--- config.mk ---
export PLATFORM = asap7
export DESIGN_NAME = dark_mode_ctrl
export DESIGN_NICKNAME = d
export VERILOG_FILES = /design/src/rtl/ddf_pkg.sv /design/src/rtl/vs_tick.sv /design/src/rtl/dark_mode_ctrl.sv
export SDC_FILE = /design/constraint.sdc
export NUM_CORES = 1
export LEC_CHECK = 0
export ABC_AREA = 1
export ABC_CLOCK_PERIOD_IN_PS = 430
export BUFFER_PORTS_ARGS = -buffer_cell BUFx2_ASAP7_75t_R
export CAP_MARGIN = 10
export CORE_MARGIN = 0.5
export CORE_UTILIZATION = 49
export CORNER = BC
export CTS_BUF_LIST = BUFx8_ASAP7_75t_R
export DETAILED_ROUTE_END_ITERATION = 8
export GPL_TIMING_DRIVEN = 0
export PLACE_DENSITY_LB_ADDON = 0.08
export SYNTH_ARGS = -nofsm -noshare
export SYNTH_HDL_FRONTEND = slang
export SYNTH_SLANG_ARGS = --single-unit
export TNS_END_PERCENT = 10
--- constraint.sdc ---
# times in ps, capacitances in fF
create_clock -name clk_i -period 430 [get_ports clk_i]
set_input_delay 86 -clock clk_i [delete_from_list [all_inputs] [get_ports clk_i]]
set_output_delay 86 -clock clk_i [all_outputs]
set_load 1 [all_outputs]
--- src/rtl/ddf_pkg.sv ---
// Shared types and constants for the dark-mode frame controller.
package ddf_pkg;

    typedef enum logic [1:0] {
        ST_OFF  = 2'b00,
        ST_RISE = 2'b01,
        ST_ON   = 2'b10,
        ST_FALL = 2'b11
    } state_e;

    localparam logic [1:0] FORCE_AUTO = 2'b00;
    localparam logic [1:0] FORCE_OFF  = 2'b01;
    localparam logic [1:0] FORCE_ON   = 2'b10;

endpackage

--- src/rtl/vs_tick.sv ---
// Vertical-sync falling-edge detector plus a LAT-cycle countdown that yields
// one sample strobe per frame; reusable by any per-frame consumer.
module vs_tick #(
    parameter int LAT = 3
) (
    input  logic clk_i,
    input  logic rst_ni,
    input  logic vs_i,
    output logic strobe_o
);

    localparam int CW = $clog2(LAT + 1);

    logic          vs_q;
    logic          tick;
    logic [CW-1:0] cnt_q, cnt_d;

    assign tick = ~vs_i & vs_q;

    // A fresh tick reloads the countdown, dropping any sample still pending.
    always_comb begin
        cnt_d = cnt_q;
        if (tick) begin
            cnt_d = CW'(LAT);
        end else if (cnt_q != '0) begin
            cnt_d = cnt_q - CW'(1);
        end
    end

    assign strobe_o = (cnt_q == CW'(1)) & ~tick;

    always_ff @(posedge clk_i or negedge rst_ni) begin
        if (!rst_ni) begin
            vs_q  <= 1'b0;
            cnt_q <= '0;
        end else begin
            vs_q  <= vs_i;
            cnt_q <= cnt_d;
        end
    end

endmodule

--- src/rtl/dark_mode_ctrl.sv ---
// Debounced, fading dark-mode inversion control: picks a target per frame
// (hysteresis or override) and ramps the blend level one step per frame.
module dark_mode_ctrl
    import ddf_pkg::*;
#(
    parameter int HOLD = 4,
    parameter int STEP = 16,
    parameter int AW   = 8,
    parameter int LAT  = 3
) (
    input  logic          clk_i,
    input  logic          rst_ni,
    input  logic          vs_i,
    input  logic          rx_i,
    input  logic [1:0]    force_i,
    output logic [AW-1:0] alpha_o,
    output logic          invert_o,
    output logic          busy_o,
    output logic          sample_o
);

    localparam int            CW      = $clog2(HOLD + 1);
    localparam logic [AW-1:0] MAX     = {AW{1'b1}};
    // Clamping the step to MAX keeps the AW+1-bit sum from overflowing.
    localparam logic [AW:0]   STEP_C  = (STEP >= (2**AW - 1)) ? {1'b0, MAX} : (AW+1)'(STEP);

    logic          strobe;
    logic          target_q, target_d;
    logic [CW-1:0] hold_q, hold_d;
    logic [AW-1:0] alpha_q, alpha_d;
    logic [AW:0]   sum, diff;
    state_e        state_q, state_d;
    logic          busy_q;
    logic          sample_q;

    vs_tick #(
        .LAT(LAT)
    ) u_vs_tick (
        .clk_i   (clk_i),
        .rst_ni  (rst_ni),
        .vs_i    (vs_i),
        .strobe_o(strobe)
    );

    // Target is settled first so the ramp below already follows a fresh flip.
    always_comb begin
        target_d = target_q;
        hold_d   = hold_q;
        case (force_i)
            FORCE_ON: begin
                target_d = 1'b1;
                hold_d   = '0;
            end
            FORCE_OFF: begin
                target_d = 1'b0;
                hold_d   = '0;
            end
            default: begin
                if (rx_i != target_q) begin
                    if (hold_q + CW'(1) == CW'(HOLD)) begin
                        target_d = ~target_q;
                        hold_d   = '0;
                    end else begin
                        hold_d = hold_q + CW'(1);
                    end
                end else begin
                    hold_d = '0;
                end
            end
        endcase

        sum     = {1'b0, alpha_q} + STEP_C;
        diff    = {1'b0, alpha_q} - STEP_C;
        alpha_d = alpha_q;
        if (target_d && alpha_q != MAX) begin
            alpha_d = (sum > {1'b0, MAX}) ? MAX : sum[AW-1:0];
        end else if (!target_d && alpha_q != '0) begin
            alpha_d = ({1'b0, alpha_q} <= STEP_C) ? '0 : diff[AW-1:0];
        end

        if (alpha_d == '0) begin
            state_d = ST_OFF;
        end else if (alpha_d == MAX) begin
            state_d = ST_ON;
        end else begin
            state_d = target_d ? ST_RISE : ST_FALL;
        end
    end

    always_ff @(posedge clk_i or negedge rst_ni) begin
        if (!rst_ni) begin
            target_q <= 1'b0;
            hold_q   <= '0;
            alpha_q  <= '0;
            state_q  <= ST_OFF;
            busy_q   <= 1'b0;
            sample_q <= 1'b0;
        end else begin
            sample_q <= strobe;
            if (strobe) begin
                target_q <= target_d;
                hold_q   <= hold_d;
                alpha_q  <= alpha_d;
                state_q  <= state_d;
                busy_q   <= (state_d == ST_RISE) || (state_d == ST_FALL);
            end
        end
    end

    assign alpha_o  = alpha_q;
    assign invert_o = target_q;
    assign busy_o   = busy_q;
    assign sample_o = sample_q;

endmodule

--- asap7_excerpts/config.mk ---
# Some lines of asap7/config.mk
# A value set with ?= is a default, which the design's own settings replace.
export DONT_USE_CELLS          = *x1p*_ASAP7* *xp*_ASAP7*
export DONT_USE_CELLS          += SDF* ICG*
export PLACE_DENSITY ?= 0.60
export MIN_ROUTING_LAYER       ?= M2
export MIN_CLK_ROUTING_LAYER   ?= M4
export MAX_ROUTING_LAYER       ?= M7
--- asap7_excerpts/tech.lef ---
# Some lines of asap7/lef/asap7_tech_1x_201209.lef
LAYER M2
  TYPE ROUTING ;
  DIRECTION HORIZONTAL ;
  WIDTH 0.018 ;
  PITCH 0.045 0.036 ;
END M2
LAYER M3
  TYPE ROUTING ;
  DIRECTION VERTICAL ;
  PITCH 0.036 ;
  WIDTH 0.018 ;
END M3
LAYER M4
  TYPE ROUTING ;
  DIRECTION HORIZONTAL ;
  PITCH 0.048 ;
  WIDTH 0.024 ;
END M4
LAYER M5
  TYPE ROUTING ;
  DIRECTION VERTICAL ;
  PITCH 0.048 ;
  WIDTH 0.024 ;
END M5
LAYER M6
  TYPE ROUTING ;
  DIRECTION HORIZONTAL ;
  PITCH 0.064 ;
  WIDTH 0.032 ;
END M6
LAYER M7
  TYPE ROUTING ;
  DIRECTION VERTICAL ;
  PITCH 0.064 ;
  WIDTH 0.032 ;
  TYPE ROUTING ;
  DIRECTION VERTICAL ;
END M7
# Some lines of asap7/lef/asap7sc7p5t_28_R_1x_220121a.lef
SITE asap7sc7p5t
  CLASS CORE ;
  SIZE 0.054 BY 0.270 ;
END asap7sc7p5t
--- asap7_excerpts/setRC.tcl ---
# Some lines of asap7/setRC.tcl
# kohm/um and fF/um, for estimates until the routed wires are extracted.
set_layer_rc -layer M2 -resistance 4.62311E-02 -capacitance 1.84542E-01
set_layer_rc -layer M3 -resistance 3.63251E-02 -capacitance 1.53955E-01
set_layer_rc -layer M4 -resistance 2.03083E-02 -capacitance 1.89434E-01
set_layer_rc -layer M5 -resistance 1.93005E-02 -capacitance 1.71593E-01
set_layer_rc -layer M6 -resistance 1.18619E-02 -capacitance 1.76146E-01
set_layer_rc -layer M7 -resistance 1.25311E-02 -capacitance 1.47030E-01
set_wire_rc -signal -resistance 3.23151E-02 -capacitance 1.73323E-01
set_wire_rc -clock -resistance 5.13971E-02 -capacitance 1.44549E-01
--- asap7_excerpts/cells.lib ---
/* An excerpt, not the whole library; the values are those that the flow read. It holds, for a
   selection of cell families, the type with the most instances after synthesis of run 1. Some cells
   of the worst setup path after layout of run 1 are included. Delay tables are given for some arcs
   of that path. Units and nominal conditions, the same in each file, are given once. Everything
   else is left out. */
/* asap7/lib/NLDM/asap7sc7p5t_AO_RVT_FF_nldm_211120.lib.gz */
library (asap7sc7p5t_AO_RVT_FF_nldm_211120) {
  delay_model : table_lookup;
  capacitive_load_unit (1,ff);
  leakage_power_unit : "1pW";
  time_unit : "1ps";
  voltage_unit : "1V";
  nom_temperature : 0;
  nom_voltage : 0.77;
  operating_conditions (PVT_0P77V_0C) {
    process : 1;
    temperature : 0;
    voltage : 0.77;
  }
  lu_table_template (delay_template_7x7_x1) {
    variable_1 : input_net_transition;
    variable_2 : total_output_net_capacitance;
  }
  cell (AO21x1_ASAP7_75t_R) {
    area : 0.08748;
    leakage_power () {
      value : 82.0151;
    }
    pin (Y) {
      direction : output;
      function : "(A1 * A2) + (B)";
    }
    pin (A1) {
      direction : input;
      capacitance : 0.620008;
    }
    pin (A2) {
      direction : input;
      capacitance : 0.634173;
    }
    pin (B) {
      direction : input;
      capacitance : 0.634463;
    }
  }
  cell (AOI21x1_ASAP7_75t_R) {
    area : 0.11664;
    pin (Y) {
      direction : output;
      function : "(!A1 * !B) + (!A2 * !B)";
      timing () {
        related_pin : "A2";
        timing_sense : negative_unate;
        timing_type : combinational;
        cell_rise (delay_template_7x7_x1) {
          index_1 ("5, 10, 20, 40, 80, 160, 320");
          index_2 ("0.36, 0.72, 1.44, 2.88, 5.76, 11.52, 23.04");
          values ( \
            "6.61904, 7.57595, 9.43794, 13.1391, 20.4504, 35.0378, 64.2007", \
            "7.76555, 8.77546, 10.6628, 14.3608, 21.6687, 36.3202, 65.4578", \
            "9.39493, 10.5845, 12.7651, 16.7629, 24.143, 38.7732, 67.8957", \
            "11.7534, 13.1869, 15.8286, 20.4805, 28.7235, 43.594, 72.5818", \
            "15.2158, 17.0023, 20.3459, 26.1667, 36.0269, 52.7429, 82.5106", \
            "20.6427, 22.9044, 27.1395, 34.3163, 46.5634, 66.3428, 100.886", \
            "29.273, 32.1719, 37.6842, 47.0505, 62.379, 87.3435, 128.041" \
          );
        }
      }
    }
    pin (A1) {
      direction : input;
      capacitance : 1.23979;
    }
    pin (A2) {
      direction : input;
      capacitance : 1.08977;
    }
    pin (B) {
      direction : input;
      capacitance : 1.24162;
    }
  }
}
/* asap7/lib/NLDM/asap7sc7p5t_INVBUF_RVT_FF_nldm_220122.lib.gz */
library (asap7sc7p5t_INVBUF_RVT_FF_nldm_211120) {
  cell (INVx1_ASAP7_75t_R) {
    area : 0.04374;
    leakage_power () {
      value : 32.6162;
    }
    pin (Y) {
      direction : output;
      function : "!A";
    }
    pin (A) {
      direction : input;
      capacitance : 0.683716;
    }
  }
}
/* asap7/lib/NLDM/asap7sc7p5t_OA_RVT_FF_nldm_211120.lib.gz */
library (asap7sc7p5t_OA_RVT_FF_nldm_211120) {
  lu_table_template (delay_template_7x7_x1) {
    variable_1 : input_net_transition;
    variable_2 : total_output_net_capacitance;
  }
  cell (OAI21x1_ASAP7_75t_R) {
    area : 0.11664;
    leakage_power () {
      value : 91.5746;
    }
    pin (Y) {
      direction : output;
      function : "(!A1 * !A2) + (!B)";
      timing () {
        related_pin : "A2";
        timing_sense : negative_unate;
        timing_type : combinational;
        cell_rise (delay_template_7x7_x1) {
          index_1 ("5, 10, 20, 40, 80, 160, 320");
          index_2 ("0.72, 1.44, 2.88, 5.76, 11.52, 23.04, 46.08");
          values ( \
            "7.62249, 9.5004, 13.1941, 20.5259, 35.1274, 64.3086, 122.646", \
            "8.79694, 10.7015, 14.4116, 21.754, 36.3768, 65.5727, 123.861", \
            "10.6223, 12.7978, 16.8088, 24.1873, 38.8103, 68.0325, 126.366", \
            "13.2696, 15.9262, 20.5735, 28.794, 43.4584, 72.717, 131.206", \
            "17.2274, 20.5181, 26.2519, 36.0986, 52.9224, 82.4706, 140.835", \
            "23.354, 27.4966, 34.5892, 46.7621, 66.4664, 100.974, 160.968", \
            "32.9131, 38.2257, 47.4283, 62.7154, 87.3468, 128.026, 197.173" \
          );
        }
      }
    }
    pin (A1) {
      direction : input;
      capacitance : 1.23921;
    }
    pin (A2) {
      direction : input;
      capacitance : 1.07892;
    }
    pin (B) {
      direction : input;
      capacitance : 1.37889;
    }
  }
}
/* asap7/lib/NLDM/asap7sc7p5t_SIMPLE_RVT_FF_nldm_211120.lib.gz */
library (asap7sc7p5t_SIMPLE_RVT_FF_nldm_250407) {
  lu_table_template (delay_template_7x7) {
    variable_1 : input_net_transition;
    variable_2 : total_output_net_capacitance;
  }
  cell (NOR2x1_ASAP7_75t_R) {
    area : 0.08748;
    cell_leakage_power : 45.8729;
    leakage_power () {
      value : 45.8729;
    }
    pin (Y) {
      direction : output;
      function : "(!A * !B)";
    }
    pin (A) {
      direction : input;
      capacitance : 1.08944;
    }
    pin (B) {
      direction : input;
      capacitance : 1.10419;
    }
  }
  cell (XOR2x2_ASAP7_75t_R) {
    area : 0.16038;
    pin (Y) {
      direction : output;
      function : "(A * !B) + (!A * B)";
      timing () {
        related_pin : "A";
        timing_sense : non_unate;
        timing_type : combinational;
        cell_rise (delay_template_7x7) {
          index_1 ("5, 10, 20, 40, 80, 160, 320");
          index_2 ("1.44, 2.88, 5.76, 11.52, 23.04, 46.08, 92.16");
          values ( \
            "23.4709, 26.0977, 30.5693, 38.6187, 54.0005, 84.4399, 145.205", \
            "24.9618, 27.5928, 32.0635, 40.1134, 55.4939, 85.9426, 146.701", \
            "27.5547, 30.1879, 34.6614, 42.7134, 58.1006, 88.5449, 149.304", \
            "31.3886, 34.001, 38.463, 46.5056, 61.9142, 92.3565, 153.093", \
            "37.0121, 39.6316, 44.0942, 52.1406, 67.5065, 97.9539, 158.701", \
            "45.4209, 48.0438, 52.5235, 60.5976, 75.9754, 106.402, 167.142", \
            "58.165, 60.816, 65.3113, 73.4073, 88.825, 119.302, 180.009" \
          );
        }
      }
    }
    pin (A) {
      direction : input;
      capacitance : 0.995826;
    }
    pin (B) {
      direction : input;
      capacitance : 1.08174;
    }
  }
}
/* asap7/lib/NLDM/asap7sc7p5t_SEQ_RVT_FF_nldm_220123.lib */
library (asap7sc7p5t_SEQ_RVT_FF_nldm_220123) {
  cell (DFFASRHQNx1_ASAP7_75t_R) {
    area : 0.37908;
    leakage_power () {
      value : 190.671;
    }
    pin (QN) {
      direction : output;
      function : "IQN";
    }
    pin (CLK) {
      direction : input;
      capacitance : 0.503152;
    }
    pin (D) {
      direction : input;
      capacitance : 0.623429;
    }
    pin (RESETN) {
      direction : input;
      capacitance : 0.802909;
    }
    pin (SETN) {
      direction : input;
      capacitance : 1.16446;
    }
    ff (IQN,IQNN) {
      clear : "!SETN";
      clocked_on : "CLK";
      next_state : "!D";
      preset : "!RESETN";
    }
  }
}
=== Cells and area after synthesis of run 1, for the excerpt's cell types ===
{| class="wikitable"
|+ Cells by type
! library cell !! number !! area (sq um)
|-
| INVx1 || 19 || 0.831
|-
| DFFASRHQNx1 || 17 || 6.444
|-
| OAI21x1 || 16 || 1.866
|-
| AO21x1 || 16 || 1.400
|-
| NOR2x1 || 16 || 1.400
|-
| AOI21x1 || 8 || 0.933
|-
| XOR2x2 || 1 || 0.160
|-
| other types (22) || 52 || 5.774
|-
| all cells || 145 || 18.808
|}

=== Cell delays on the worst setup path of the routed design of run 1 ===
Extracted parasitics: loads include the wires, and delays are computed at the effective capacitance, not at the whole load.

* Kind: input to register
* Input arrival: 86.0 ps

{| class="wikitable"
|+ Arcs
! library cell !! arc !! edge in and out !! input wire delay (ps) !! slew at the input (ps) !! fanout !! output load (fF) !! arc delay (ps) !! output arrival (ps)
|-
| BUFx2 || A -> Y || fall -> fall || 0.0 || 0.1 || 3 || 3.38 || 14.6 || 100.6
|-
| XOR2x2 || A -> Y || fall -> rise || 0.1 || 12.0 || 2 || 2.71 || 27.7 || 128.4
|-
| AOI21x1 || B -> Y || rise -> fall || 0.2 || 12.9 || 1 || 1.16 || 8.0 || 136.7
|-
| AOI21x1 || A2 -> Y || fall -> rise || 0.1 || 16.7 || 7 || 11.87 || 37.9 || 174.6
|-
| NAND3x2 || A -> Y || rise -> fall || 2.3 || 76.9 || 6 || 7.29 || 23.3 || 200.2
|-
| NAND2x2 || A -> Y || fall -> rise || 0.3 || 35.6 || 2 || 2.34 || 17.3 || 217.8
|-
| NOR2x1 || B -> Y || rise -> fall || 0.2 || 18.4 || 1 || 1.10 || 9.8 || 227.7
|-
| NAND2x1 || A -> Y || fall -> rise || 0.1 || 12.8 || 1 || 1.17 || 11.5 || 239.3
|-
| NOR2x1 || B -> Y || rise -> fall || 0.1 || 13.1 || 1 || 1.27 || 9.3 || 248.7
|-
| OAI21x1 || A2 -> Y || fall -> rise || 0.1 || 12.4 || 1 || 0.82 || 9.5 || 258.3
|}

* Arrival: 258.4 ps
* Required time: 449.6 ps
* Path slack: 191.2 ps

==> flow_summary.json, run 1 <==
{
  "cap_violations": 0,
  "die_w_um": 7.20,
  "ant_nets": 0,
  "nets": 188,
  "antenna_cells": 0,
  "synth_cells": 145,
  "cts_tree": "built",
  "worstMarginPinSlew_ps": 76.9,
  "setup-violations-final": 0,
  "cts_setup_buffers": 0,
  "overflow": 0,
  "p_per_area_nw_per_um2": 14800,
  "core_um2": 36.2,
  "ys.flop_type": "DFFASRHQNx1",
  "vdd_drop_max_uv": 4520,
  "htree_levels": 1,
  "syn_area_um2": 18.8,
  "finalWeightedCongestion": 0.492,
  "grt_pass1_vias": 1245,
  "pin_count": 17,
  "synth_cell_types": 29,
  "setup_tns_ps": 0,
  "synth_seq_area_share": 0.343,
  "fin_ws_ps": 191,
  "cp-end-kind": "flop",
  "via_per_inst": 5.73,
  "grt_pass1_wl_um": 533,
  "wl_um": 315,
  "nFillCells": 221,
  "placed_area_um2": 22.0,
  "synth-seq-cells": 17,
  "ctsHoldBuffers": 0,
  "drive_gt1_frac": 0.249,
  "first_pass_iters": 2,
  "path_class": "input pin to flop",
  "synthToLayoutAreaGrowth_pct": 19.8,
  "die-area_um2": 51.8,
  "drtIter0Drc": 3,
  "die_h_um": 7.20,
  "wl_per_cell_um": 1.40,
  "cts_resized": 0,
  "arrival_ps": 258,
  "slew_viol_final": 0,
  "synth_top_area_share": 0.343,
  "cts-root-buf": "BUFx8",
  "power_leakage_uw": 0.0117,
  "clk_pin_slew_ps": 10,
  "outcome": "finished clean",
  "synth_top_area_cell": "DFFASRHQNx1",
  "skew_ps": 1.32,
  "max_freq_ghz": 4.19,
  "via_count": 1289,
  "cp_max_fo": 7,
  "avgSynthCellArea_um2": 0.130,
  "pre_cts_slack_ps": 157,
  "ys.warnings.count": 1,
  "clock-sinks": 17,
  "post-route-cell-area_um2": 22.5,
  "insertion_delay_ps": 33,
  "numCtsBuffers": 3,
  "min_period_over_period": 0.555,
  "track_usage": 0.0850,
  "ys_async_sr_fraction": 1.00,
  "grt_setup_unrepaired": "false",
  "hold_violations": 0,
  "rows": 22,
  "critPathLaunchType": "input pin",
  "required_ps": 450,
  "clockBufferDepth": 2,
  "synth.most_common_cell": "INVx1",
  "yosys-top-cells-count": "INVx1, DFFASRHQNx1, AO21x1, NOR2x1, OAI21x1",
  "route.detailed.drc": 0,
  "grt_max_degree": 18,
  "io_buffers": 16,
  "hold_class": "flop to flop",
  "whs_ps": 45.2,
  "period_needed_ps": 239,
  "initial_core_util": 0.519,
  "dp_hpwl_um": 255,
  "synth.top_cells.by_area": "DFFASRHQNx1, OAI21x1, AO21x1, NOR2x1, AOI21x1",
  "slew_headroom": 0.760
}
cell families after synthesis:
| family | Yosys count | synth area share |
|---|---|---|
| AO/OA/AOI/OAI | 44 | 0.248 |
| AND/OR/NAND/NOR | 53 | 0.303 |
| XOR/XNOR | 3 | 0.0256 |
| buffers and inverters | 27 | 0.0783 |
| flip-flops | 17 | 0.343 |
| other | 1 | 0.00233 |
worst paths after layout:
kind,from,slack [ps],end,depth (start not counted)
worst max-delay path,force_i[0],191,busy_o$_DFFE_PN0P_,10
worst min-delay path,u_vs_tick.cnt_q[0]$_DFFE_PN0P_,45,u_vs_tick.cnt_q[0]$_DFFE_PN0P_,1
worst max register to register,hold_q[0]$_DFFE_PN0P_,200,busy_o$_DFFE_PN0P_,10
worst min register to register,u_vs_tick.cnt_q[0]$_DFFE_PN0P_,45,u_vs_tick.cnt_q[0]$_DFFE_PN0P_,1
max in group asynchronous,rst_ni,360,alpha_o[2]$_DFFE_PN0P_,1
min in group asynchronous,rst_ni,59,invert_o$_DFFE_PN0P_,1
registers in the layout, indices dropped and copies added (netlist names):
signal	cells
invert_o	1
alpha_o	8
sample_o	1
u_vs_tick.cnt_q	2
hold_q	3
busy_o	1
u_vs_tick.vs_q	1
placed cells by master (no fill, tap or decap):
master,synthesis,layout
TIEHIx1,1,17
AOI21x1,8,8
NAND3x2,1,1
AND4x1,2,2
OR3x1,2,2
AOI22x1,1,1
NOR2x2,3,3
BUFx2,2,18
INVx2,2,2
NOR3x1,2,2
DFFASRHQNx1,17,17
INVx1,19,20
BUFx4f,2,2
OR4x1,1,1
OR2x2,1,1
OA211x2,1,1
NAND3x1,2,2
XNOR2x2,2,2
AND3x1,6,6
OAI21x1,16,16
INVx3,2,2
NAND2x2,4,4
AO21x1,16,16
NAND2x1,10,10
NOR2x1,16,16
OA21x2,2,2
BUFx8,0,3
XOR2x2,1,1
AND2x2,2,2
AND3x4,1,1
critical path, cell delays in order:
cell,delay (ps)
BUFx2,15
XOR2x2,28
AOI21x1,8
AOI21x1,38
NAND3x2,23
NAND2x2,17
NOR2x1,10
NAND2x1,12
NOR2x1,9
OAI21x1,10
power by group:
| part | internal, uW | switching (uW) |
|---|---|---|
| Sequential | 65.9 | 15.9 |
| Clock | 32.1 | 19.5 |
| Combinational | 81.1 | 119 |
cell type report:
class	count	area, um^2	area share
Inverter	23	1.09	0.0485
Buffer	4	0.379	0.0168
Timing Repair Buffer	16	1.17	0.0518
Multi-Input combinational cell	100	10.8	0.482
Clock buffer	3	0.525	0.0233
Clock inverter	1	0.0437	0.00194
Sequential cell	17	6.44	0.286
Tie cell	17	0.744	0.0330
Tap cell	44	1.28	0.0570
layer usage:
metal  up-vias  wire length, um  track usage
M7           -                0            0
M6           0                0            0
M5           0                7       0.0273
M4           9               20       0.0216
M3          55              166        0.181
M2         699              121        0.182
M1         526                -            -
stage by stage:
step           cells  total power, uW   util
6_report         225              333  0.621
5_1_grt          225              346  0.621
4_1_cts          225              336  0.621
3_5_place_dp     221              283  0.606
3_3_place_gp     221              281  0.606
2_1_floorplan    161              256      -
Note: power is estimated with default switching activity, not from simulation.
==> inputs of run 2 (changes only) <==
--- a/config.mk
+++ b/config.mk
@@ -6,7 +6,7 @@
 export NUM_CORES = 1
 export LEC_CHECK = 0
 export ABC_AREA = 1
-export ABC_CLOCK_PERIOD_IN_PS = 430
+export ABC_CLOCK_PERIOD_IN_PS = 236
 export BUFFER_PORTS_ARGS = -buffer_cell BUFx2_ASAP7_75t_R
 export CAP_MARGIN = 10
 export CORE_MARGIN = 0.5
==> constraint.sdc (replaced) <==
# times in ps, capacitances in fF
create_clock -name clk_i -period 236 [get_ports clk_i]
set_input_delay 47.2 -clock clk_i [delete_from_list [all_inputs] [get_ports clk_i]]
set_output_delay 47.2 -clock clk_i [all_outputs]
set_load 1 [all_outputs]
==> flow_summary.json, run 2 (synthesis gave the netlist of run 1 again) <==
{
  "outcome": "finished clean",
  "rr_worst_depth": 10,
  "layout_commonest_cell": "INVx1",
  "slowest_stage": "DFFASRHQNx1",
  "r2r_end": "busy_o$_DFFE_PN0P_",
  "critPathLaunch": "alpha_o[6]$_DFFE_PN0P_",
  "htree_levels": 1,
  "whs_endpoint": "u_vs_tick.vs_q$_DFF_PN0_",
  "vdd_drop_max_uv": 8270,
  "wl_um": 317,
  "worstMarginPinSlew_ps": 56.1,
  "drtIter0Drc": 3,
  "finalWeightedCongestion": 0.492,
  "setup_tns_ps": 0,
  "antenna_cells": 0,
  "via_count": 1301,
  "core_um2": 36.2,
  "min_period_over_period": 0.934,
  "numCtsBuffers": 3,
  "hold_depth": 1,
  "grt_setup_unrepaired": "false",
  "whs_ps": 15.0,
  "die-area_um2": 51.8,
  "max_stage_delay_ps": 54,
  "setup-violations-final": 0,
  "track_usage": 0.0850,
  "first_pass_iters": 2,
  "clock-sinks": 17,
  "critPathLaunchType": "flop",
  "cp-end-kind": "flop",
  "initial_core_util": 0.519,
  "pin_count": 17,
  "hp-start": "vs_i",
  "clockBufferDepth": 2,
  "clk_pin_slew_ps": 11,
  "layout.cells.non_filler": 227,
  "grt_max_degree": 18,
  "slew_headroom": 0.825,
  "nets": 190,
  "total_power_uw": 614,
  "rows": 22,
  "ant_nets": 0,
  "hold_class": "input pin to flop",
  "ctsHoldBuffers": 0,
  "die_h_um": 7.20,
  "path_class": "flop to flop",
  "cts_resized": 0,
  "cts_setup_buffers": 0,
  "p_per_area_nw_per_um2": 27000,
  "cts_tree": "built",
  "route.detailed.drc": 0,
  "overflow": 0,
  "grt_pass1_vias": 1245,
  "critical-path-top-delay-family": "simple AND/OR/NAND/NOR gates",
  "via_per_inst": 5.73,
  "cap_violations": 0,
  "largest_reg_flops": 8,
  "max_freq_ghz": 4.54,
  "cp_cell_sequence": "INVx2 -> NAND2x2 -> NOR2x1 -> INVx3 -> NOR2x1 -> AOI21x1 -> NOR2x1 -> NAND2x1 -> NOR2x1 -> OAI21x1",
  "grt_pass1_wl_um": 533,
  "final_cell_mix": "INVx1, BUFx2, DFFASRHQNx1, TIEHIx1",
  "skew_ps": 1.32,
  "r2r_slack_ps": 16,
  "cts-root-buf": "BUFx8",
  "path_common_cell": "NOR2x1",
  "arrival_ps": 241,
  "hold_violations": 0,
  "crit_buf_inv": 2,
  "die_w_um": 7.20,
  "insertion_delay_ps": 33,
  "cp_max_fo": 6,
  "period_needed_ps": 220,
  "required_ps": 256,
  "synthToLayoutAreaGrowth_pct": 21.0,
  "drive_gt1_frac": 0.257,
  "dpl.cell_count": 221,
  "nFillCells": 219,
  "wl_per_cell_um": 1.40,
  "slew_viol_final": 0,
  "power_leakage_uw": 0.0119,
  "r2r-start": "alpha_o[6]$_DFFE_PN0P_",
  "dp_hpwl_um": 255,
  "io_buffers": 16
}
-- run 2: metrics by stage --
step	utilization	setup WS (ps)	instance area (um^2)
after floorplan	-	21.2	19.5
after global placement	0.606	2.58	22.0
after detailed placement	0.606	1.64	22.0
after CTS	0.621	6.49	22.5
after global routing	0.628	8.21	22.8
final	0.628	15.5	22.8
-- run 2: area by class of cell --
class | instances | area (um^2) | share of cell area
Multi-Input combinational cell | 100 | 10.8 | 0.477
Tap cell | 44 | 1.28 | 0.0564
Inverter | 23 | 1.09 | 0.0480
Clock buffer | 3 | 0.525 | 0.0231
Buffer | 4 | 0.379 | 0.0167
Timing Repair Buffer | 18 | 1.40 | 0.0615
Tie cell | 17 | 0.744 | 0.0327
Clock inverter | 1 | 0.0437 | 0.00192
Sequential cell | 17 | 6.44 | 0.283
-- run 2: layer usage --
metal	wire length, um	global-route usage	share of wire
M2	120	0.182	0.38
M3	168	0.181	0.53
M4	21	0.0216	0.066
M5	7	0.0273	0.022
M6	0	0	0
M7	0	0	0
-- run 2: worst max-delay path by stage --
stage | to | slack [ps] | depth (start not counted)
floorplan | busy_o$_DFFE_PN0P_ | 21 | 9
global placement | busy_o$_DFFE_PN0P_ | 3 | 10
detailed placement | busy_o$_DFFE_PN0P_ | 2 | 10
CTS | busy_o$_DFFE_PN0P_ | 6 | 10
global route | busy_o$_DFFE_PN0P_ | 8 | 10
finish | busy_o$_DFFE_PN0P_ | 16 | 10
-- run 2: where the power goes --
part | internal [uW] | total, uW | switching, uW | leakage, uW
clock network | 58.5 | 94.2 | 35.6 | 0.000473
registers | 120 | 149 | 29.0 | 0.00183
logic | 153 | 371 | 218 | 0.00964
==> inputs of run 3 (changes only) <==
--- a/config.mk
+++ b/config.mk
@@ -14,9 +14,9 @@
 export CORNER = BC
 export CTS_BUF_LIST = BUFx8_ASAP7_75t_R
 export DETAILED_ROUTE_END_ITERATION = 8
-export GPL_TIMING_DRIVEN = 0
+export GPL_TIMING_DRIVEN = 1
 export PLACE_DENSITY_LB_ADDON = 0.08
 export SYNTH_ARGS = -nofsm -noshare
 export SYNTH_HDL_FRONTEND = slang
 export SYNTH_SLANG_ARGS = --single-unit
-export TNS_END_PERCENT = 10
+export TNS_END_PERCENT = 5
==> flow_summary.json, run 3 (synthesis gave the netlist of run 1 again) <==
{
  "outcome": "finished clean",
  "setup-violations-final": 0,
  "arrival_ps": 245,
  "die_w_um": 7.20,
  "total_power_uw": 622,
  "wl_um": 332,
  "nets": 190,
  "die-area_um2": 51.8,
  "via_count": 1325,
  "clockBufferDepth": 2,
  "io_buffers": 16,
  "antenna_cells": 0,
  "pin_count": 17,
  "final_cell_mix": "INVx1, DFFASRHQNx1, TIEHIx1",
  "vdd_drop_max_uv": 8150,
  "hold_class": "input pin to flop",
  "cp-end-kind": "flop",
  "power_leakage_uw": 0.0119,
  "synthToLayoutAreaGrowth_pct": 20.6,
  "rows": 22,
  "finalWeightedCongestion": 0.495,
  "required_ps": 256,
  "route.detailed.drc": 0,
  "cap_violations": 0,
  "clock-sinks": 17,
  "period_needed_ps": 225,
  "dr_wl_m3_um": 172,
  "drt-m2-wl_um": 133,
  "drtIter0Drc": 13,
  "cts_resized": 0,
  "first_pass_iters": 3,
  "overflow": 0,
  "wl_per_cell_um": 1.46,
  "grt_setup_unrepaired": "false",
  "clk_pin_slew_ps": 11,
  "cp_max_fo": 7,
  "grt_pass1_vias": 1296,
  "largest_reg_flops": 8,
  "worstMarginPinSlew_ps": 77.0,
  "grt_most_used_layer": "M2",
  "p_per_area_nw_per_um2": 27400,
  "numCtsBuffers": 3,
  "layout_commonest_cell": "INVx1",
  "m4_usage": 0.0182,
  "die_h_um": 7.20,
  "skew_ps": 1.19,
  "insertion_delay_ps": 34,
  "max_freq_ghz": 4.44,
  "cts-root-buf": "BUFx8",
  "core_um2": 36.2,
  "grt_pass1_wl_um": 559,
  "grt_util_m2": 0.201,
  "path_class": "flop to flop",
  "htree_levels": 1,
  "setup_tns_ps": 0,
  "use_m3": 0.185,
  "initial_core_util": 0.519,
  "dpl.cell_count": 223,
  "critPathLaunchType": "flop",
  "min_period_over_period": 0.954,
  "via_per_inst": 5.84,
  "drive_gt1_frac": 0.262,
  "grt_max_degree": 18,
  "cts_tree": "built",
  "ctsHoldBuffers": 0,
  "track_usage": 0.0881,
  "cts_setup_buffers": 0,
  "hold_violations": 0,
  "dp_hpwl_um": 261,
  "layout.cells.non_filler": 227,
  "slew_viol_final": 0,
  "ant_nets": 0,
  "slew_headroom": 0.759,
  "wl_m4_um": 18
}
[run 3: changes by cell type in the layout (fill, tap and decap cells not counted)]
cell    before  now
INVx2        2    3
BUFx3        1    6
INVx1       20   19
BUFx4f       2    0
BUFx2       18   16
BUFx6f       1    0
[run 3: layout make-up]
class	instances	area (um^2)
Clock buffer	3	0.525
Clock inverter	1	0.0583
Fill cell	200	13.6
Inverter	23	1.09
Multi-Input combinational cell	100	10.8
Sequential cell	17	6.44
Tap cell	44	1.28
Tie cell	17	0.744
Timing Repair Buffer	22	1.69
[run 3: critical path, cell delays in order (launching register included)]
cell and delay, ps:
DFFASRHQNx1 57, INVx3 11, OR4x1 27, AOI21x1 37, NOR2x2 21, NAND2x1 14
OAI21x1 11, NAND2x1 11, NOR2x1 11, OAI21x1 9
[run 3: per-stage QoR]
step	utilization	hold slack (ps)	worst slack [ps]	cell area [um^2]
2_1_floorplan	-	30.3	21.2	19.5
3_3_place_gp	0.610	43.9	6.46	22.1
3_5_place_dp	0.610	45.6	6.43	22.1
4_1_cts	0.626	14.5	11.8	22.7
5_1_grt	0.626	14.3	2.38	22.7
6_report	0.626	14.4	10.8	22.7
[run 3: routing by layer]
| metal | vias up | part of all wire |
|---|---|---|
| M1 | 531 | - |
| M2 | 731 | 0.40 |
| M3 | 53 | 0.52 |
| M4 | 10 | 0.054 |
| M5 | 0 | 0.021 |
| M6 | 0 | 0 |
| M7 | - | 0 |
[run 3: report_power, final]
group / switching (uW) / total [uW] / internal (uW)
sequential: 34.8 / 155 / 120
combinational: 214 / 369 / 155
clock: 39.6 / 98.6 / 59.0
[run 3: path summary, 6_finish.rpt]
kind	cells past startpoint	to	slack, ps	startpoint
max	9	busy_o$_DFFE_PN0P_	11	hold_q[2]$_DFFE_PN0P_
min	1	u_vs_tick.vs_q$_DFF_PN0_	14	vs_i
max reg2reg	9	busy_o$_DFFE_PN0P_	11	hold_q[2]$_DFFE_PN0P_
min reg2reg	1	u_vs_tick.cnt_q[0]$_DFFE_PN0P_	47	u_vs_tick.cnt_q[0]$_DFFE_PN0P_
max in group asynchronous	1	alpha_o[0]$_DFFE_PN0P_	205	rst_ni
min in group asynchronous	1	hold_q[2]$_DFFE_PN0P_	21	rst_ni
